`src/rtl/csm_arbiter.sv`:
```
// csm_arbiter: two-port shared single-port memory controller with round-robin access and hold/release locking.
// Define CSM_ARB_TIMEOUT_EN to enable the lock watchdog (LOCK_TIMEOUT cycles).
module csm_arbiter #(
  parameter int DATABITS = 8,
  parameter int ERRBITS = 2,
  parameter int LOCK_TIMEOUT = 256
) (
  input  logic                clk,
  input  logic                reset,
  input  logic [DATABITS-1:0] A_in_AD,
  input  logic                A_rw,
  input  logic                A_enable,
  input  logic                A_hold,
  input  logic                A_release,
  output logic                A_ack,
  output logic [ERRBITS-1:0]  A_err,
  output logic [DATABITS-1:0] A_out_data,
  input  logic [DATABITS-1:0] B_in_AD,
  input  logic                B_rw,
  input  logic                B_enable,
  input  logic                B_hold,
  input  logic                B_release,
  output logic                B_ack,
  output logic [ERRBITS-1:0]  B_err,
  output logic [DATABITS-1:0] B_out_data,
  output logic [DATABITS-1:0] mem_addr,
  output logic [DATABITS-1:0] mem_wdata,
  output logic                mem_we,
  output logic                mem_re,
  input  logic [DATABITS-1:0] mem_rdata
);
  typedef enum logic [2:0] {M_IDLE, M_RD1, M_RD2, M_WR, M_WR2} mstate_t;
  mstate_t state, state_n;
  logic [1:0] en, rw_in, hold, rel, rise, acc;
  logic [1:0] prev_en, wpend, valid, busy, hc, own, ack, rw;
  logic [1:0] wpend_n, valid_n, busy_n, hc_n, own_n, ack_n, rw_n;
  logic [DATABITS-1:0] ad [2];
  logic [DATABITS-1:0] addr [2], wdata [2], rdata [2];
  logic [DATABITS-1:0] addr_n [2], wdata_n [2], rdata_n [2];
  logic [ERRBITS-1:0] err [2], err_n [2];
  logic [DATABITS-1:0] mem_addr_n, mem_wdata_n;
  logic gsel, gsel_n, g, prio_b, prio_b_n, conflict, loser, acq;
`ifdef CSM_ARB_TIMEOUT_EN
  localparam int CW = $clog2(LOCK_TIMEOUT + 1);
  logic [CW-1:0] cnt, cnt_n;
`else
  logic unused_lt;
  assign unused_lt = ^LOCK_TIMEOUT;
`endif
  assign en = {B_enable, A_enable};
  assign rw_in = {B_rw, A_rw};
  assign hold = {B_hold, A_hold};
  assign rel = {B_release, A_release};
  assign ad[0] = A_in_AD;
  assign ad[1] = B_in_AD;
  assign A_ack = ack[0];
  assign B_ack = ack[1];
  assign A_err = err[0];
  assign B_err = err[1];
  assign A_out_data = rdata[0];
  assign B_out_data = rdata[1];
  assign mem_we = state == M_WR;
  assign mem_re = state == M_RD1;
  always_comb begin
    state_n = state;
    gsel_n = gsel;
    prio_b_n = prio_b;
    wpend_n = wpend;
    valid_n = valid;
    busy_n = busy;
    hc_n = '0;
    own_n = own;
    rw_n = rw;
    addr_n = addr;
    wdata_n = wdata;
    rdata_n = rdata;
    err_n = err;
    mem_addr_n = mem_addr;
    mem_wdata_n = mem_wdata;
    rise = en & ~prev_en;
    acc = rise & ack;
    conflict = &(acc & hold & ~rel);
    loser = ~prio_b;
    acq = 1'b0;
    g = ~(valid[0] & (~valid[1] | ~prio_b));
    case (state)
      M_IDLE: if (|valid) begin
        state_n = rw[g] ? M_WR : M_RD1;
        gsel_n = g;
        valid_n[g] = 1'b0;
        busy_n[g] = 1'b1;
        prio_b_n = ~prio_b;
        mem_addr_n = addr[g];
        mem_wdata_n = wdata[g];
      end
      M_RD1: state_n = M_RD2;
      M_RD2: begin
        state_n = M_IDLE;
        rdata_n[gsel] = mem_rdata;
        busy_n[gsel] = 1'b0;
      end
      // a write frees its port as soon as the strobe is done; M_WR2 only spaces the memory
      M_WR: begin
        state_n = M_WR2;
        busy_n[gsel] = 1'b0;
      end
      default: state_n = M_IDLE;
    endcase
    for (int i = 0; i < 2; i++) begin
      if (wpend[i]) begin
        wdata_n[i] = ad[i];
        wpend_n[i] = 1'b0;
        valid_n[i] = 1'b1;
      end
      if (acc[i] & hold[i] & rel[i]) err_n[i] = ERRBITS'(3);
      else if (acc[i] & hold[i]) begin
        if (own[1-i] | (conflict & (loser == 1'(i)))) err_n[i] = ERRBITS'(3);
        else begin
          own_n[i] = 1'b1;
          err_n[i] = '0;
          hc_n[i] = 1'b1;
          acq = 1'b1;
        end
      end else if (acc[i] & rel[i]) begin
        own_n[i] = 1'b0;
        hc_n[i] = own[i];
        err_n[i] = own[i] ? '0 : ERRBITS'(2);
      end else if (acc[i]) begin
        err_n[i] = '0;
        rw_n[i] = rw_in[i];
        addr_n[i] = ad[i];
        wpend_n[i] = rw_in[i];
        valid_n[i] = ~rw_in[i];
      end else if (rise[i] & own[1-i]) err_n[i] = ERRBITS'(1);
    end
`ifdef CSM_ARB_TIMEOUT_EN
    cnt_n = acq ? '0 : cnt;
    if (!acq && |own) begin
      if (cnt == CW'(LOCK_TIMEOUT - 1)) begin
        for (int i = 0; i < 2; i++) if (own_n[i]) err_n[i] = ERRBITS'(2);
        own_n = '0;
        cnt_n = '0;
      end else cnt_n = cnt + CW'(1);
    end
`endif
    for (int i = 0; i < 2; i++) ack_n[i] = ~(wpend_n[i] | valid_n[i] | busy_n[i] | hc_n[i] | own_n[1-i]);
  end
  always_ff @(posedge clk) begin
    if (reset) begin
      state <= M_IDLE;
      gsel <= 1'b0;
      prio_b <= 1'b0;
      prev_en <= '1;
      wpend <= '0;
      valid <= '0;
      busy <= '0;
      hc <= '0;
      own <= '0;
      ack <= '1;
      rw <= '0;
      addr <= '{default: '0};
      wdata <= '{default: '0};
      rdata <= '{default: '0};
      err <= '{default: '0};
      mem_addr <= '0;
      mem_wdata <= '0;
`ifdef CSM_ARB_TIMEOUT_EN
      cnt <= '0;
`endif
    end else begin
      state <= state_n;
      gsel <= gsel_n;
      prio_b <= prio_b_n;
      prev_en <= en;
      wpend <= wpend_n;
      valid <= valid_n;
      busy <= busy_n;
      hc <= hc_n;
      own <= own_n;
      ack <= ack_n;
      rw <= rw_n;
      addr <= addr_n;
      wdata <= wdata_n;
      rdata <= rdata_n;
      err <= err_n;
      mem_addr <= mem_addr_n;
      mem_wdata <= mem_wdata_n;
`ifdef CSM_ARB_TIMEOUT_EN
      cnt <= cnt_n;
`endif
    end
  end
endmodule

```
`config.mk`:
```
export PLATFORM = asap7
export DESIGN_NAME = csm_arbiter
export DESIGN_NICKNAME = d
export VERILOG_FILES = /design/src/rtl/csm_arbiter.sv
export SDC_FILE = /design/constraint.sdc
export NUM_CORES = 1
export LEC_CHECK = 0
export BUFFER_PORTS_ARGS = -buffer_cell BUFx2_ASAP7_75t_R
export CAP_MARGIN = 5
export CORE_ASPECT_RATIO = 2
export CORE_UTILIZATION = 60
export CORNER = BC
export CTS_CLUSTER_DIAMETER = 40
export DETAILED_ROUTE_END_ITERATION = 8
export HOLD_SLACK_MARGIN = 10.0
export PLACE_DENSITY = 0.95
export SLEW_MARGIN = 20
export SYNTH_ARGS = -nofsm -noshare
export SYNTH_HDL_FRONTEND = slang
export SYNTH_SLANG_ARGS = --single-unit
```
`constraint.sdc`:
```
# times in ps, capacitances in fF
create_clock -name clk -period 440 [get_ports clk]
set_input_delay 88 -clock clk [delete_from_list [all_inputs] [get_ports clk]]
set_output_delay 88 -clock clk [all_outputs]
set_load 3 [all_outputs]
```
==> report_table.html, run 1 <==
<table>
<tr><th>Metric</th><th>Value</th></tr>
<tr><th colspan="2">Synthesis</th></tr>
<tr><td>Syn avg cell area</td><td>between 0.1 and 0.15 um2</td></tr>
<tr><td>Mapped cell area</td><td>approximately 56 um2</td></tr>
<tr><td>Post-Synthesis Cells</td><td>between 400 and 500</td></tr>
<tr><td>Warnings from Yosys</td><td>1</td></tr>
<tr><td>Primary FF master, synth</td><td>DFFHQNx1_ASAP7_75t_R</td></tr>
<tr><td>Total nets after synthesis</td><td>435</td></tr>
<tr><td>Synth async-reset ratio</td><td>0%</td></tr>
<tr><td>Sequential area share after synthesis</td><td>a little under half</td></tr>
<tr><td>Flops &amp; latches, synth</td><td>slightly below 90</td></tr>
<tr><td>Count of distinct cell types in the synthesized netlist</td><td>36</td></tr>
<tr><th colspan="2">Worst setup path</th></tr>
<tr><td>R2r endpoint</td><td>busy[1]</td></tr>
<tr><td>WP buf/inv</td><td>3</td></tr>
<tr><td>Ordered list of cells on the worst path</td><td>BUFx2 -&gt; INVx1 -&gt; BUFx3 -&gt; OA211x2</td></tr>
<tr><td>Critical Path Slowest Stage Cell</td><td>INVx1_ASAP7_75t_R</td></tr>
<tr><td>Category of the worst setup path capture point</td><td>flip-flop</td></tr>
<tr><td>Worst-case register-to-register setup slack</td><td>~210 ps</td></tr>
<tr><td>Family with the most delay on the worst path</td><td>buffers and inverters</td></tr>
<tr><td>WP data arrival</td><td>299 ps</td></tr>
<tr><td>Worst path required time</td><td>roughly 500 ps</td></tr>
<tr><td>R2r startpoint</td><td>valid[0]</td></tr>
<tr><td>Category of the critical setup timing path</td><td>input pin to flip-flop</td></tr>
<tr><td>Register-to-Register Path Depth</td><td>4</td></tr>
<tr><td>Kind of start point of the critical path</td><td>input pin</td></tr>
<tr><td>Slowest Stage Delay on Critical Path</td><td>~52 ps</td></tr>
<tr><td>Largest fanout on the critical path</td><td>47</td></tr>
<tr><th colspan="2">Detailed routing</th></tr>
<tr><td>DR WL/cell</td><td>about 1.7 um</td></tr>
<tr><td>Total Routed Length</td><td>between 900 and 1000 um</td></tr>
<tr><td>Count of nets left with antenna violations after detail routing</td><td>0</td></tr>
<tr><td>DRC violation count after routing</td><td>0</td></tr>
<tr><td>Detailed-route via count</td><td>around 3.8k</td></tr>
<tr><td>DRC marker count from the first detailed-route iteration</td><td>86</td></tr>
<tr><td>DRT Pass-1 Iters</td><td>4</td></tr>
<tr><td>Routed vias/inst</td><td>roughly 6.7</td></tr>
<tr><th colspan="2">CTS</th></tr>
<tr><td>Total CTS buffers</td><td>9</td></tr>
<tr><td># hold bufs at CTS</td><td>0</td></tr>
<tr><td>Clock input transition at the sequential cells of the worst setup and hold paths</td><td>21 ps</td></tr>
<tr><td>H-tree depth</td><td>3</td></tr>
<tr><td>Later-pin clock latency in the skew report</td><td>approximately 48 ps</td></tr>
<tr><td>Number of buffers inserted by post-CTS setup repair</td><td>0</td></tr>
<tr><td>Root buffer cell</td><td>BUFx4_ASAP7_75t_R</td></tr>
<tr><td>Buffer depth of the longest clock path</td><td>2</td></tr>
<tr><td>Clk sinks</td><td>87</td></tr>
<tr><td>Resized Gates After CTS</td><td>0</td></tr>
<tr><td>Clock tree from TritonCTS</td><td>done</td></tr>
<tr><th colspan="2">STA</th></tr>
<tr><td>Setup violations, final</td><td>0</td></tr>
<tr><td>Final critical-path share of the clock period</td><td>between 50% and 60%</td></tr>
<tr><td>Count of final hold-check violations</td><td>0</td></tr>
<tr><td>Max-slew violation total from the final report</td><td>0</td></tr>
<tr><td>Largest clock skew in the final design</td><td>3.31 ps</td></tr>
<tr><td>Max Fclk</td><td>slightly below 4000 MHz</td></tr>
<tr><td>Slew HR</td><td>60.8%</td></tr>
<tr><td>Post-route minimum period</td><td>253 ps</td></tr>
<tr><td>Setup TNS</td><td>0 ps</td></tr>
<tr><td>Actual transition at the worst max-transition pin</td><td>roughly 130 ps</td></tr>
<tr><td>Worst Hold Slack</td><td>a little over 40 ps</td></tr>
<tr><td>RSZ-0062 raised after global routing</td><td>no</td></tr>
<tr><th colspan="2">Global routing</th></tr>
<tr><td>Largest net degree at the start of global routing</td><td>48</td></tr>
<tr><td>Vias in the first global route</td><td>approximately 3.6k</td></tr>
<tr><td>Grt total ovfl</td><td>0</td></tr>
<tr><td>Global-route wire length before repair</td><td>roughly 1600 um</td></tr>
<tr><td>Total global routing track utilization</td><td>8.88%</td></tr>
<tr><th colspan="2">Min path</th></tr>
<tr><td>Destination of the worst hold path</td><td>mem_wdata[3]</td></tr>
<tr><td>Worst min path class</td><td>flip-flop to flip-flop</td></tr>
<tr><td>Number of cells on the worst hold path</td><td>1</td></tr>
<tr><td>Hold Startpoint</td><td>mem_wdata[3]</td></tr>
<tr><th colspan="2">Place</th></tr>
<tr><td>Final weighted congestion in routability-driven placement</td><td>approximately 0.52</td></tr>
<tr><td>Placement-stage cell area</td><td>just over 60 um2</td></tr>
<tr><td>Half-perimeter wire length of the detailed placement result</td><td>approximately 700 um</td></tr>
<tr><td>Count of input and output buffers</td><td>73</td></tr>
<tr><th colspan="2">Layout</th></tr>
<tr><td>Post-layout util</td><td>70.3%</td></tr>
<tr><td>Commonest non-fill, non-tap cell in the layout</td><td>DFFHQNx1_ASAP7_75t_R</td></tr>
<tr><td>Diode count</td><td>0</td></tr>
<tr><td>Nets</td><td>roughly 490</td></tr>
<tr><td>Most used cells in the layout excluding fill and tap cells</td><td>DFFHQNx1_ASAP7_75t_R (87), OA211x2_ASAP7_75t_R (75), BUFx2_ASAP7_75t_R (73)</td></tr>
<tr><td>Fraction of final layout cells with drive strength greater than 1</td><td>40.7%</td></tr>
<tr><td>Area overhead of the layout relative to synthesis</td><td>15.1%</td></tr>
<tr><td>Final design instance area without fill</td><td>between 60 and 70 um2</td></tr>
<tr><th colspan="2">Floorplan</th></tr>
<tr><td>Number of ports placed on the die boundary</td><td>74</td></tr>
<tr><td>FP Rows</td><td>50</td></tr>
<tr><td>Die W</td><td>about 8.8 um</td></tr>
<tr><td>Initial core utilization</td><td>between 60% and 70%</td></tr>
<tr><td>Die Outline Area</td><td>about 140 um2</td></tr>
<tr><td>Die Span Y</td><td>~16 um</td></tr>
<tr><td>Floorplan core area</td><td>a little over 90 um2</td></tr>
<tr><th colspan="2">Job</th></tr>
<tr><td>Max cap viols</td><td>0</td></tr>
<tr><th colspan="2">Power and ir drop</th></tr>
<tr><td>Leak</td><td>0.0385 uW</td></tr>
<tr><td>PwrDens</td><td>around 9200 nW/um2</td></tr>
<tr><td>Tot Pwr</td><td>587 uW</td></tr>
<tr><td>Maximum VDD drop</td><td>~2700 uV</td></tr>
<tr><th colspan="2">Status</th></tr>
<tr><td>Run status</td><td>completed</td></tr>
</table>
-- final cells by class --
class	instances	area (um2)
clock buffer	11	1.79
sequential	87	25.4
timing repair buffer	74	5.41
multi-input combinational	231	25.3
fill	465	27.0
inverter	54	2.36
tap	100	2.92
clock inverter	5	0.919
-- kinds of logic after synthesis --
group / count (synthesis) / share of synthesized area (%)
xor+xnor: 1 / 0.288
simple gates: 115 / 19.0
buf+inv: 83 / 8.98
flops: 87 / 45.5
compound gates: 115 / 26.2
-- cells in the mapped netlist (2+ instances only) --
cell | instances | area share, %
OA21x2_ASAP7_75t_R | 5 | 0.92
AOI211x1_ASAP7_75t_R | 18 | 5.7
BUFx4f_ASAP7_75t_R | 2 | 0.42
OA211x2_ASAP7_75t_R | 75 | 16
AND2x2_ASAP7_75t_R | 3 | 0.47
OR2x2_ASAP7_75t_R | 3 | 0.47
AOI221x1_ASAP7_75t_R | 2 | 0.73
AND3x1_ASAP7_75t_R | 6 | 0.94
BUFx6f_ASAP7_75t_R | 4 | 1.0
INVx1_ASAP7_75t_R | 54 | 4.2
DFFHQNx1_ASAP7_75t_R | 87 | 46
AND4x1_ASAP7_75t_R | 2 | 0.37
OR4x1_ASAP7_75t_R | 4 | 0.73
BUFx2_ASAP7_75t_R | 13 | 1.7
AO21x1_ASAP7_75t_R | 9 | 1.4
NOR2x1_ASAP7_75t_R | 8 | 1.3
NAND2x1_ASAP7_75t_R | 56 | 8.8
BUFx3_ASAP7_75t_R | 10 | 1.6
NAND2x2_ASAP7_75t_R | 2 | 0.52
OR2x4_ASAP7_75t_R | 2 | 0.42
OR3x1_ASAP7_75t_R | 21 | 3.3
-- worst reg2reg max path, stage delays in order (launching register included) --
cell and delay (ps):
DFFHQNx1_ASAP7_75t_R 80, NAND2x1_ASAP7_75t_R 38, NAND2x1_ASAP7_75t_R 51, OA21x2_ASAP7_75t_R 37
NOR2x1_ASAP7_75t_R 7
-- metal layers --
| metal | wire (um) | global-route usage, % | up-vias |
|---|---|---|---|
| M7 | 0 | 0 | - |
| M1 | - | - | 1505 |
| M4 | 100 | 2.92 | 49 |
| M6 | 0 | 0 | 0 |
| M2 | 335 | 18.5 | 1983 |
| M5 | 48 | 3.89 | 0 |
| M3 | 487 | 18.1 | 228 |
-- how the worst max path moves through the flow --
stage	start	end	slack (ps)	depth (start not counted)
3_5_place_dp	reset	B_out_data[1]	139	4
3_3_place_gp	reset	B_out_data[7]	143	4
5_1_grt	state[1]	mem_we	184	3
4_1_cts	state[1]	mem_we	189	3
2_1_floorplan	B_enable	addr[6]	228	7
6_report	reset	B_out_data[4]	187	4
-- flip-flops by register name, summed over array words and instances (netlist names), 3 cells and up --
register    count
A_out_data      8
B_out_data      8
addr           16
mem_addr        8
mem_wdata       8
state           3
wdata          16
-- where the power goes --
part	total (uW)	leakage (uW)	internal [uW]	switching, uW
combinational	43.3	0.0223	20.2	23.1
sequential	310	0.0142	304	5.52
clock	234	0.00199	119	115
-- through the flow --
stage	instances	setup WS [ps]
finish	562	187
global route	562	184
CTS	562	189
detailed placement	546	139
global placement	546	143
floorplan	401	228
No activity file was read; power rests on OpenSTA's default activity.
==> run 2: changes to the inputs <==
- CORE_UTILIZATION: 60 -> 51
- PLACE_DENSITY: 0.95 -> 0.88
- clock period: 440 -> 203 ps (I/O delays scaled with it)
==> run 2 against run 1 <==
Effect of this change: final cell count is 8.7% higher; total power is 120% higher; critical path depth is 1 lower; largest power group unchanged; sequential cell count stayed put; critical endpoint is now mem_re.
==> report_table.html, run 2 (same netlist as run 1, synthesis figures left out) <==
<table>
<tr><th>Metric</th><th>Value</th></tr>
<tr><th colspan="2">Detailed routing</th></tr>
<tr><td>Routed vias/inst</td><td>6.41 (-4.3%)</td></tr>
<tr><td>DRC marker count from the first detailed-route iteration</td><td>77 (-10%)</td></tr>
<tr><td>Count of nets left with antenna violations after detail routing</td><td>0 (unchanged)</td></tr>
<tr><td>Detailed-routing wirelength on M2</td><td>337 um (+0.60%)</td></tr>
<tr><td>DRC violation count after routing</td><td>0 (unchanged)</td></tr>
<tr><td>DR WL/cell</td><td>1.78 um (+3.1%)</td></tr>
<tr><td>DRT Pass-1 Iters</td><td>3 (-1)</td></tr>
<tr><td>Total Routed Length</td><td>1090 um (+12%)</td></tr>
<tr><td>Topmost layer with routed signal wires</td><td>M5</td></tr>
<tr><td>Detailed-route via count</td><td>3916 (+4.0%)</td></tr>
<tr><td>M4 Wirelength</td><td>73 um (-27%)</td></tr>
<tr><td>M3 WL</td><td>628 um (+29%)</td></tr>
<tr><th colspan="2">Global routing</th></tr>
<tr><td>Grt total ovfl</td><td>0 (unchanged)</td></tr>
<tr><td>Total global routing track utilization</td><td>8.65% (-0.24 points)</td></tr>
<tr><td>Global-route wire length before repair</td><td>1740 um (+9.3%)</td></tr>
<tr><td>Vias in the first global route</td><td>3781 (+5.4%)</td></tr>
<tr><td>Largest net degree at the start of global routing</td><td>37 (-23%)</td></tr>
<tr><th colspan="2">STA</th></tr>
<tr><td>Final critical-path share of the clock period</td><td>just under 100%</td></tr>
<tr><td>Post-route minimum period</td><td>slightly below 200 ps</td></tr>
<tr><td>Slew HR</td><td>79.3% (+18 points)</td></tr>
<tr><td>Count of final hold-check violations</td><td>0 (unchanged)</td></tr>
<tr><td>Worst Hold Slack</td><td>12.3 ps (-28.0 ps)</td></tr>
<tr><td>Max Fclk</td><td>5060 MHz</td></tr>
<tr><td>Setup TNS</td><td>0 ps (unchanged)</td></tr>
<tr><td>Actual transition at the worst max-transition pin</td><td>66.3 ps (-59.1 ps)</td></tr>
<tr><td>RSZ-0062 raised after global routing</td><td>no</td></tr>
<tr><td>Largest clock skew in the final design</td><td>3.77 ps (+0.465 ps)</td></tr>
<tr><td>Setup violations, final</td><td>0 (unchanged)</td></tr>
<tr><td>Max-slew violation total from the final report</td><td>0 (unchanged)</td></tr>
<tr><th colspan="2">Power and ir drop</th></tr>
<tr><td>Leak</td><td>0.0417 uW (+8.3%)</td></tr>
<tr><td>PwrDens</td><td>19400 nW/um2 (+110%)</td></tr>
<tr><td>Tot Pwr</td><td>1300 uW (+120%)</td></tr>
<tr><td>Maximum VDD drop</td><td>5570 uV (+110%)</td></tr>
<tr><th colspan="2">Layout</th></tr>
<tr><td>Biggest registers after layout</td><td>addr (16), wdata (16)</td></tr>
<tr><td>Diode count</td><td>0 (unchanged)</td></tr>
<tr><td>Nets</td><td>532 (+8.4%)</td></tr>
<tr><td>Area overhead of the layout relative to synthesis</td><td>20.7%</td></tr>
<tr><td>Most used cells in the layout excluding fill and tap cells</td><td>BUFx2_ASAP7_75t_R (99), DFFHQNx1_ASAP7_75t_R (86), OA211x2_ASAP7_75t_R (75)</td></tr>
<tr><td>Final design instance area without fill</td><td>67.2 um2 (+4.9%)</td></tr>
<tr><td>Count of fill cells added during filler insertion</td><td>549 (+18%)</td></tr>
<tr><td>Fraction of final layout cells with drive strength greater than 1</td><td>45.7% (+5.0 points)</td></tr>
<tr><td>Commonest non-fill, non-tap cell in the layout</td><td>BUFx2_ASAP7_75t_R</td></tr>
<tr><th colspan="2">CTS</th></tr>
<tr><td>H-tree depth</td><td>3 (unchanged)</td></tr>
<tr><td>Buffer depth of the longest clock path</td><td>2 (unchanged)</td></tr>
<tr><td>Total CTS buffers</td><td>9 (unchanged)</td></tr>
<tr><td>Clk sinks</td><td>87 (unchanged)</td></tr>
<tr><td>Clock input transition at the sequential cells of the worst setup and hold paths</td><td>21 ps (about the same)</td></tr>
<tr><td>Clock tree from TritonCTS</td><td>done</td></tr>
<tr><td>Root buffer cell</td><td>BUFx4_ASAP7_75t_R</td></tr>
<tr><td>Later-pin clock latency in the skew report</td><td>49 ps (about the same)</td></tr>
<tr><th colspan="2">Floorplan</th></tr>
<tr><td>FP Rows</td><td>54 (+8.0%)</td></tr>
<tr><td>Initial core utilization</td><td>52.0% (-9.1 points)</td></tr>
<tr><td>Die Outline Area</td><td>158 um2 (+14%)</td></tr>
<tr><td>Die W</td><td>9.39 um (+6.5%)</td></tr>
<tr><td>Floorplan core area</td><td>107 um2 (+18%)</td></tr>
<tr><td>Number of ports placed on the die boundary</td><td>74 (unchanged)</td></tr>
<tr><td>Die Span Y</td><td>16.8 um (+7.4%)</td></tr>
<tr><th colspan="2">Worst setup path</th></tr>
<tr><td>Kind of start point of the critical path</td><td>flip-flop</td></tr>
<tr><td>Largest fanout on the critical path</td><td>4 (-91%)</td></tr>
<tr><td>WP data arrival</td><td>157 ps (-142 ps)</td></tr>
<tr><td>Category of the worst setup path capture point</td><td>primary output</td></tr>
<tr><td>Category of the critical setup timing path</td><td>flip-flop to primary output</td></tr>
<tr><td>Worst path required time</td><td>162 ps (-324 ps)</td></tr>
<tr><th colspan="2">Job</th></tr>
<tr><td>Max cap viols</td><td>0 (unchanged)</td></tr>
<tr><th colspan="2">Place</th></tr>
<tr><td>Placement-stage cell area</td><td>62.8 um2 (+2.2%)</td></tr>
<tr><td>Count of input and output buffers</td><td>73 (unchanged)</td></tr>
<tr><td>Half-perimeter wire length of the detailed placement result</td><td>835 um (+20%)</td></tr>
<tr><td>Final weighted congestion in routability-driven placement</td><td>0.561 (+6.8%)</td></tr>
<tr><th colspan="2">Status</th></tr>
<tr><td>Run status</td><td>completed</td></tr>
<tr><th colspan="2">Min path</th></tr>
<tr><td>Worst min path class</td><td>input pin to flip-flop</td></tr>
</table>
run 2: cell types whose count changed in the layout (fill, tap and decap cells not counted):
cell                      previous run  this run
CKINVDCx5p33_ASAP7_75t_R             1         0
DFFHQNx1_ASAP7_75t_R                87        86
INVx5_ASAP7_75t_R                    1         2
BUFx2_ASAP7_75t_R                   73        99
BUFx24_ASAP7_75t_R                   2         1
INVx3_ASAP7_75t_R                    2         0
BUFx12_ASAP7_75t_R                   0         3
DFFHQNx2_ASAP7_75t_R                 0         1
CKINVDCx6p67_ASAP7_75t_R             1         0
BUFx3_ASAP7_75t_R                    1        16
INVx6_ASAP7_75t_R                    0         1
run 2: worst paths after layout:
check / start / end / slack [ps] / cells after the start
max: state[0] / mem_re / 5 / 3
min: B_in_AD[0] / addr[0] / 12 / 2
max reg2reg: prev_en[1] / valid[1] / 12 / 5
min reg2reg: mem_wdata[7] / mem_wdata[7] / 41 / 1
run 2: area by class of cell:
type,count,area (um2),share of cell area (%)
flip-flops and latches,87,25.4,37.8
multi-input cells,231,25.3,37.7
repair buffers,115,8.62,12.8
well taps,108,3.15,4.69
inverters,54,2.36,3.51
clock buffers,13,2.06,3.06
clock inverters,3,0.321,0.477
run 2: per-layer routing:
layer / vias to the layer above / track usage, %
M7: - / 0
M6: 0 / 0
M5: 0 / 3.89
M4: 53 / 2.40
M3: 197 / 20.2
M2: 2079 / 15.1
M1: 1587 / -
run 2: per-stage QoR:
stage,instances,worst slack [ps],utilization [%]
after global routing,611,1.35,62.8
after global placement,567,10.4,58.6
after CTS,590,1.85,61.3
after detailed placement,567,8.42,58.6
after floorplan,401,32.0,-
final,611,5.31,62.8
run 2: report_power, final:
group | switching, uW | internal, uW | total (uW)
sequential | 11.3 | 660 | 672
clock | 239 | 283 | 522
combinational | 55.2 | 53.8 | 109
run 2: timing repair:
action,4_1_cts,5_1_grt
endpoints found under the hold margin,13,30
gates cloned,0,0
pin swaps,0,0
hold buffers,7,19
gates resized for setup,1,0
setup endpoints to repair,1,1
setup buffers,0,2
run 2: critical path, cell delays in order (launching register included):
cell                  delay, ps
DFFHQNx1_ASAP7_75t_R         50
INVx1_ASAP7_75t_R            14
AND3x1_ASAP7_75t_R           24
BUFx2_ASAP7_75t_R            20
==> run 3: changes to the inputs <==
- SETUP_SLACK_MARGIN: not set -> 30.0
==> run 3 against run 2 <==
Effect of this change: non-clock buffer count is 19 higher; sequential cell count stayed put; count of clock-buffer cells in the layout unchanged; design area increased by 4.6%; worst setup slack better by 12 ps; sequential power is essentially flat; first-iteration DRC count is 55% higher; global-route usage increased by 0.20 points; sequential share of layout area is 1.5 points lower; die area did not move; critical endpoint is now mem_we; largest cell class is now multi-input gates.
==> report_table.html, run 3 (same netlist as run 1, synthesis figures left out) <==
<table>
<tr><th>Metric</th><th>Value</th></tr>
<tr><th colspan="2">Status</th></tr>
<tr><td>Run status</td><td>completed</td></tr>
<tr><th colspan="2">STA</th></tr>
<tr><td>Largest clock skew in the final design</td><td>3.93 ps (+0.161 ps)</td></tr>
<tr><td>Max Fclk</td><td>5390 MHz (+6.5%)</td></tr>
<tr><td>Final critical-path share of the clock period</td><td>91.5% (-5.9 points)</td></tr>
<tr><td>Worst Hold Slack</td><td>12.1 ps (-0.190 ps)</td></tr>
<tr><td>Slew HR</td><td>81.4% (+2.1 points)</td></tr>
<tr><td>Setup violations, final</td><td>0 (unchanged)</td></tr>
<tr><td>RSZ-0062 raised after global routing</td><td>yes</td></tr>
<tr><td>Count of final hold-check violations</td><td>0 (unchanged)</td></tr>
<tr><td>Setup TNS</td><td>0 ps (unchanged)</td></tr>
<tr><td>Actual transition at the worst max-transition pin</td><td>59.6 ps (-6.70 ps)</td></tr>
<tr><td>Post-route minimum period</td><td>186 ps (-12.0 ps)</td></tr>
<tr><td>Worst setup slack after layout</td><td>17.3 ps (+12.0 ps)</td></tr>
<tr><td>Max-slew violation total from the final report</td><td>0 (unchanged)</td></tr>
<tr><th colspan="2">CTS</th></tr>
<tr><td>Later-pin clock latency in the skew report</td><td>49 ps (about the same)</td></tr>
<tr><td>Clock tree from TritonCTS</td><td>done</td></tr>
<tr><td>Root buffer cell</td><td>BUFx4_ASAP7_75t_R</td></tr>
<tr><td>Buffer depth of the longest clock path</td><td>2 (unchanged)</td></tr>
<tr><td>Clock input transition at the sequential cells of the worst setup and hold paths</td><td>21 ps (about the same)</td></tr>
<tr><td>Clk sinks</td><td>87 (unchanged)</td></tr>
<tr><td>Total CTS buffers</td><td>9 (unchanged)</td></tr>
<tr><td>H-tree depth</td><td>3 (unchanged)</td></tr>
<tr><th colspan="2">Global routing</th></tr>
<tr><td>Grt total ovfl</td><td>0 (unchanged)</td></tr>
<tr><td>GRT M2 Usage</td><td>15.6% (+0.45 points)</td></tr>
<tr><td>Largest net degree at the start of global routing</td><td>37 (unchanged)</td></tr>
<tr><td>Global-route wire length before repair</td><td>1780 um (+2.2%)</td></tr>
<tr><td>Most Used Layer, Global Route</td><td>M3</td></tr>
<tr><td>Fraction of M4 tracks used by global routing</td><td>2.40% (unchanged)</td></tr>
<tr><td>Total global routing track utilization</td><td>8.84% (+0.20 points)</td></tr>
<tr><td>Vias in the first global route</td><td>3848 (+1.8%)</td></tr>
<tr><td>GR M3 Demand/Resource</td><td>20.4% (+0.21 points)</td></tr>
<tr><th colspan="2">Min path</th></tr>
<tr><td>Hold Startpoint</td><td>B_in_AD[0]</td></tr>
<tr><td>Number of cells on the worst hold path</td><td>2 (unchanged)</td></tr>
<tr><td>Destination of the worst hold path</td><td>addr[0]</td></tr>
<tr><td>Worst min path class</td><td>input pin to flip-flop</td></tr>
<tr><th colspan="2">Floorplan</th></tr>
<tr><td>Die W</td><td>9.39 um (unchanged)</td></tr>
<tr><td>Floorplan core area</td><td>107 um2 (unchanged)</td></tr>
<tr><td>Number of ports placed on the die boundary</td><td>74 (unchanged)</td></tr>
<tr><td>Initial core utilization</td><td>52.0% (unchanged)</td></tr>
<tr><td>Die Span Y</td><td>16.8 um (unchanged)</td></tr>
<tr><td>Die Outline Area</td><td>158 um2 (unchanged)</td></tr>
<tr><td>FP Rows</td><td>54 (unchanged)</td></tr>
<tr><th colspan="2">Power and ir drop</th></tr>
<tr><td>Maximum VDD drop</td><td>5800 uV (+4.1%)</td></tr>
<tr><td>PwrDens</td><td>18700 nW/um2 (-3.4%)</td></tr>
<tr><td>Reported net switching power</td><td>313 uW (+2.3%)</td></tr>
<tr><td>Leak</td><td>0.0464 uW (+11%)</td></tr>
<tr><td>Cell-internal power</td><td>1000 uW (+0.62%)</td></tr>
<tr><td>Reg power frac</td><td>51.0% (-0.5 points)</td></tr>
<tr><td>Combinational Power Share</td><td>9.0% (+0.6 points)</td></tr>
<tr><td>Clk pwr share</td><td>40.0% (about the same)</td></tr>
<tr><td>Sw Ratio</td><td>23.8% (+0.30 points)</td></tr>
<tr><th colspan="2">Detailed routing</th></tr>
<tr><td>M4 Wirelength</td><td>93 um (+27%)</td></tr>
<tr><td>Detailed-routing wirelength on M2</td><td>355 um (+5.3%)</td></tr>
<tr><td>DR WL/cell</td><td>1.91 um (+6.9%)</td></tr>
<tr><td>Detailed-route via count</td><td>4232 (+8.1%)</td></tr>
<tr><td>DRT Pass-1 Iters</td><td>4 (+1)</td></tr>
<tr><td>DRC marker count from the first detailed-route iteration</td><td>119 (+55%)</td></tr>
<tr><td>Routed vias/inst</td><td>6.69 (+4.3%)</td></tr>
<tr><td>DRC violation count after routing</td><td>0 (unchanged)</td></tr>
<tr><td>Total Routed Length</td><td>1210 um (+11%)</td></tr>
<tr><td>Count of nets left with antenna violations after detail routing</td><td>0 (unchanged)</td></tr>
<tr><td>M3 WL</td><td>688 um (+9.6%)</td></tr>
<tr><th colspan="2">Place</th></tr>
<tr><td>Half-perimeter wire length of the detailed placement result</td><td>835 um (unchanged)</td></tr>
<tr><td>Count of input and output buffers</td><td>73 (unchanged)</td></tr>
<tr><td>Final weighted congestion in routability-driven placement</td><td>0.561 (unchanged)</td></tr>
<tr><td>Placement-stage worst setup slack</td><td>8.42 ps (unchanged)</td></tr>
<tr><th colspan="2">Layout</th></tr>
<tr><td>Commonest non-fill, non-tap cell in the layout</td><td>BUFx2_ASAP7_75t_R</td></tr>
<tr><td>Biggest registers after layout</td><td>addr (16), wdata (16)</td></tr>
<tr><td>Count of fill cells added during filler insertion</td><td>510 (-7.1%)</td></tr>
<tr><td>Area overhead of the layout relative to synthesis</td><td>26.2%</td></tr>
<tr><td>Most used cells in the layout excluding fill and tap cells</td><td>BUFx2_ASAP7_75t_R (96), DFFHQNx1_ASAP7_75t_R (81), OA211x2_ASAP7_75t_R (75)</td></tr>
<tr><td>Diode count</td><td>0 (unchanged)</td></tr>
<tr><td>Fraction of final layout cells with drive strength greater than 1</td><td>49.9% (+4.2 points)</td></tr>
<tr><td>Nets</td><td>554 (+4.1%)</td></tr>
<tr><td>Post-layout util</td><td>65.6% (+2.9 points)</td></tr>
<tr><th colspan="2">Worst setup path</th></tr>
<tr><td>R2r endpoint</td><td>ack[0]</td></tr>
<tr><td>Category of the worst setup path capture point</td><td>primary output</td></tr>
<tr><td>Critical Path Slowest Stage Cell</td><td>DFFHQNx2_ASAP7_75t_R</td></tr>
<tr><td>Slowest Stage Delay on Critical Path</td><td>48 ps (-2 ps)</td></tr>
<tr><td>Category of the critical setup timing path</td><td>flip-flop to primary output</td></tr>
<tr><td>Ordered list of cells on the worst path</td><td>INVx2 -&gt; AND3x1 -&gt; BUFx3</td></tr>
<tr><td>Family with the most delay on the worst path</td><td>flip-flops</td></tr>
<tr><td>Kind of start point of the critical path</td><td>flip-flop</td></tr>
<tr><td>WP data arrival</td><td>145 ps (-12 ps)</td></tr>
<tr><td>Worst path required time</td><td>162 ps (about the same)</td></tr>
<tr><td>R2r startpoint</td><td>state[1]</td></tr>
<tr><td>Register-to-Register Path Depth</td><td>7 (+2)</td></tr>
<tr><td>Largest fanout on the critical path</td><td>3 (-1)</td></tr>
<tr><td>WP buf/inv</td><td>2 (unchanged)</td></tr>
<tr><td>Worst-case register-to-register setup slack</td><td>23 ps (+12 ps)</td></tr>
<tr><th colspan="2">Job</th></tr>
<tr><td>Max cap viols</td><td>0 (unchanged)</td></tr>
</table>
run 3: changes by cell type in the layout (fill, tap and decap cells not counted), moves of 3 or more:
cell	change
DFFHQNx2_ASAP7_75t_R	+5
DFFHQNx1_ASAP7_75t_R	-5
BUFx2_ASAP7_75t_R	-3
BUFx6f_ASAP7_75t_R	+4
BUFx3_ASAP7_75t_R	+15
AND2x4_ASAP7_75t_R	+4
run 3: worst max-delay path by stage:
stage,startpoint,depth (start not counted),endpoint
after floorplan,prio_b,5,ack[0]
after global placement,B_enable,6,valid[1]
after detailed placement,B_enable,6,valid[1]
after CTS,state[1],3,mem_we
after global routing,state[1],3,mem_we
final,state[1],3,mem_we
run 3: cell type report:
cell class	instances	area [um2]	area share, %
Timing Repair Buffer	134	10.6	15.1
Tap cell	108	3.15	4.48
Sequential cell	87	25.5	36.2
Inverter	54	2.39	3.40
Multi-Input combinational cell	234	26.3	37.4
Clock buffer	13	2.06	2.93
Clock inverter	3	0.321	0.456
run 3: worst reg2reg max path: cells and delay by family, from the launching register on:
kind | cells | stage delay, ps
AOI/OAI and AO/OA | 3 | 67
buffers and inverters | 2 | 30
DFF | 1 | 47
and+or+nand+nor | 2 | 33
run 3: timing repair:
| item | in CTS | in global routing |
|---|---|---|
| endpoints found under the hold margin | 13 | 30 |
| setup buffers | 8 | 13 |
| endpoints found under the setup margin | 25 | 21 |
| hold buffers | 7 | 19 |
| pin swaps | 0 | 7 |
| gates resized for setup | 12 | 18 |
| cloned | 0 | 3 |
run 3: routing by layer:
metal,vias up,share of wire (%)
M7,-,0
M1,1633,-
M3,282,57
M6,0,0
M5,0,5.7
M4,73,7.7
M2,2244,29
run 3: stage by stage:
stage / total power, uW / std cells / instance area, um2
finish: 1320 / 633 / 70.3
global placement: 794 / 567 / 62.8
CTS: 1300 / 598 / 66.6
floorplan: 763 / 401 / 55.7
global route: 1340 / 633 / 70.3
detailed placement: 796 / 567 / 62.8
run 3: power by group through the flow:
stage | logic [uW] | clock network [uW] | registers [uW]
6_report | 119 | 526 | 671
3_5_place_dp | 98.1 | 0 | 698
3_3_place_gp | 96.8 | 0 | 698
5_1_grt | 124 | 542 | 672
2_1_floorplan | 66.5 | 0 | 696
4_1_cts | 104 | 524 | 672
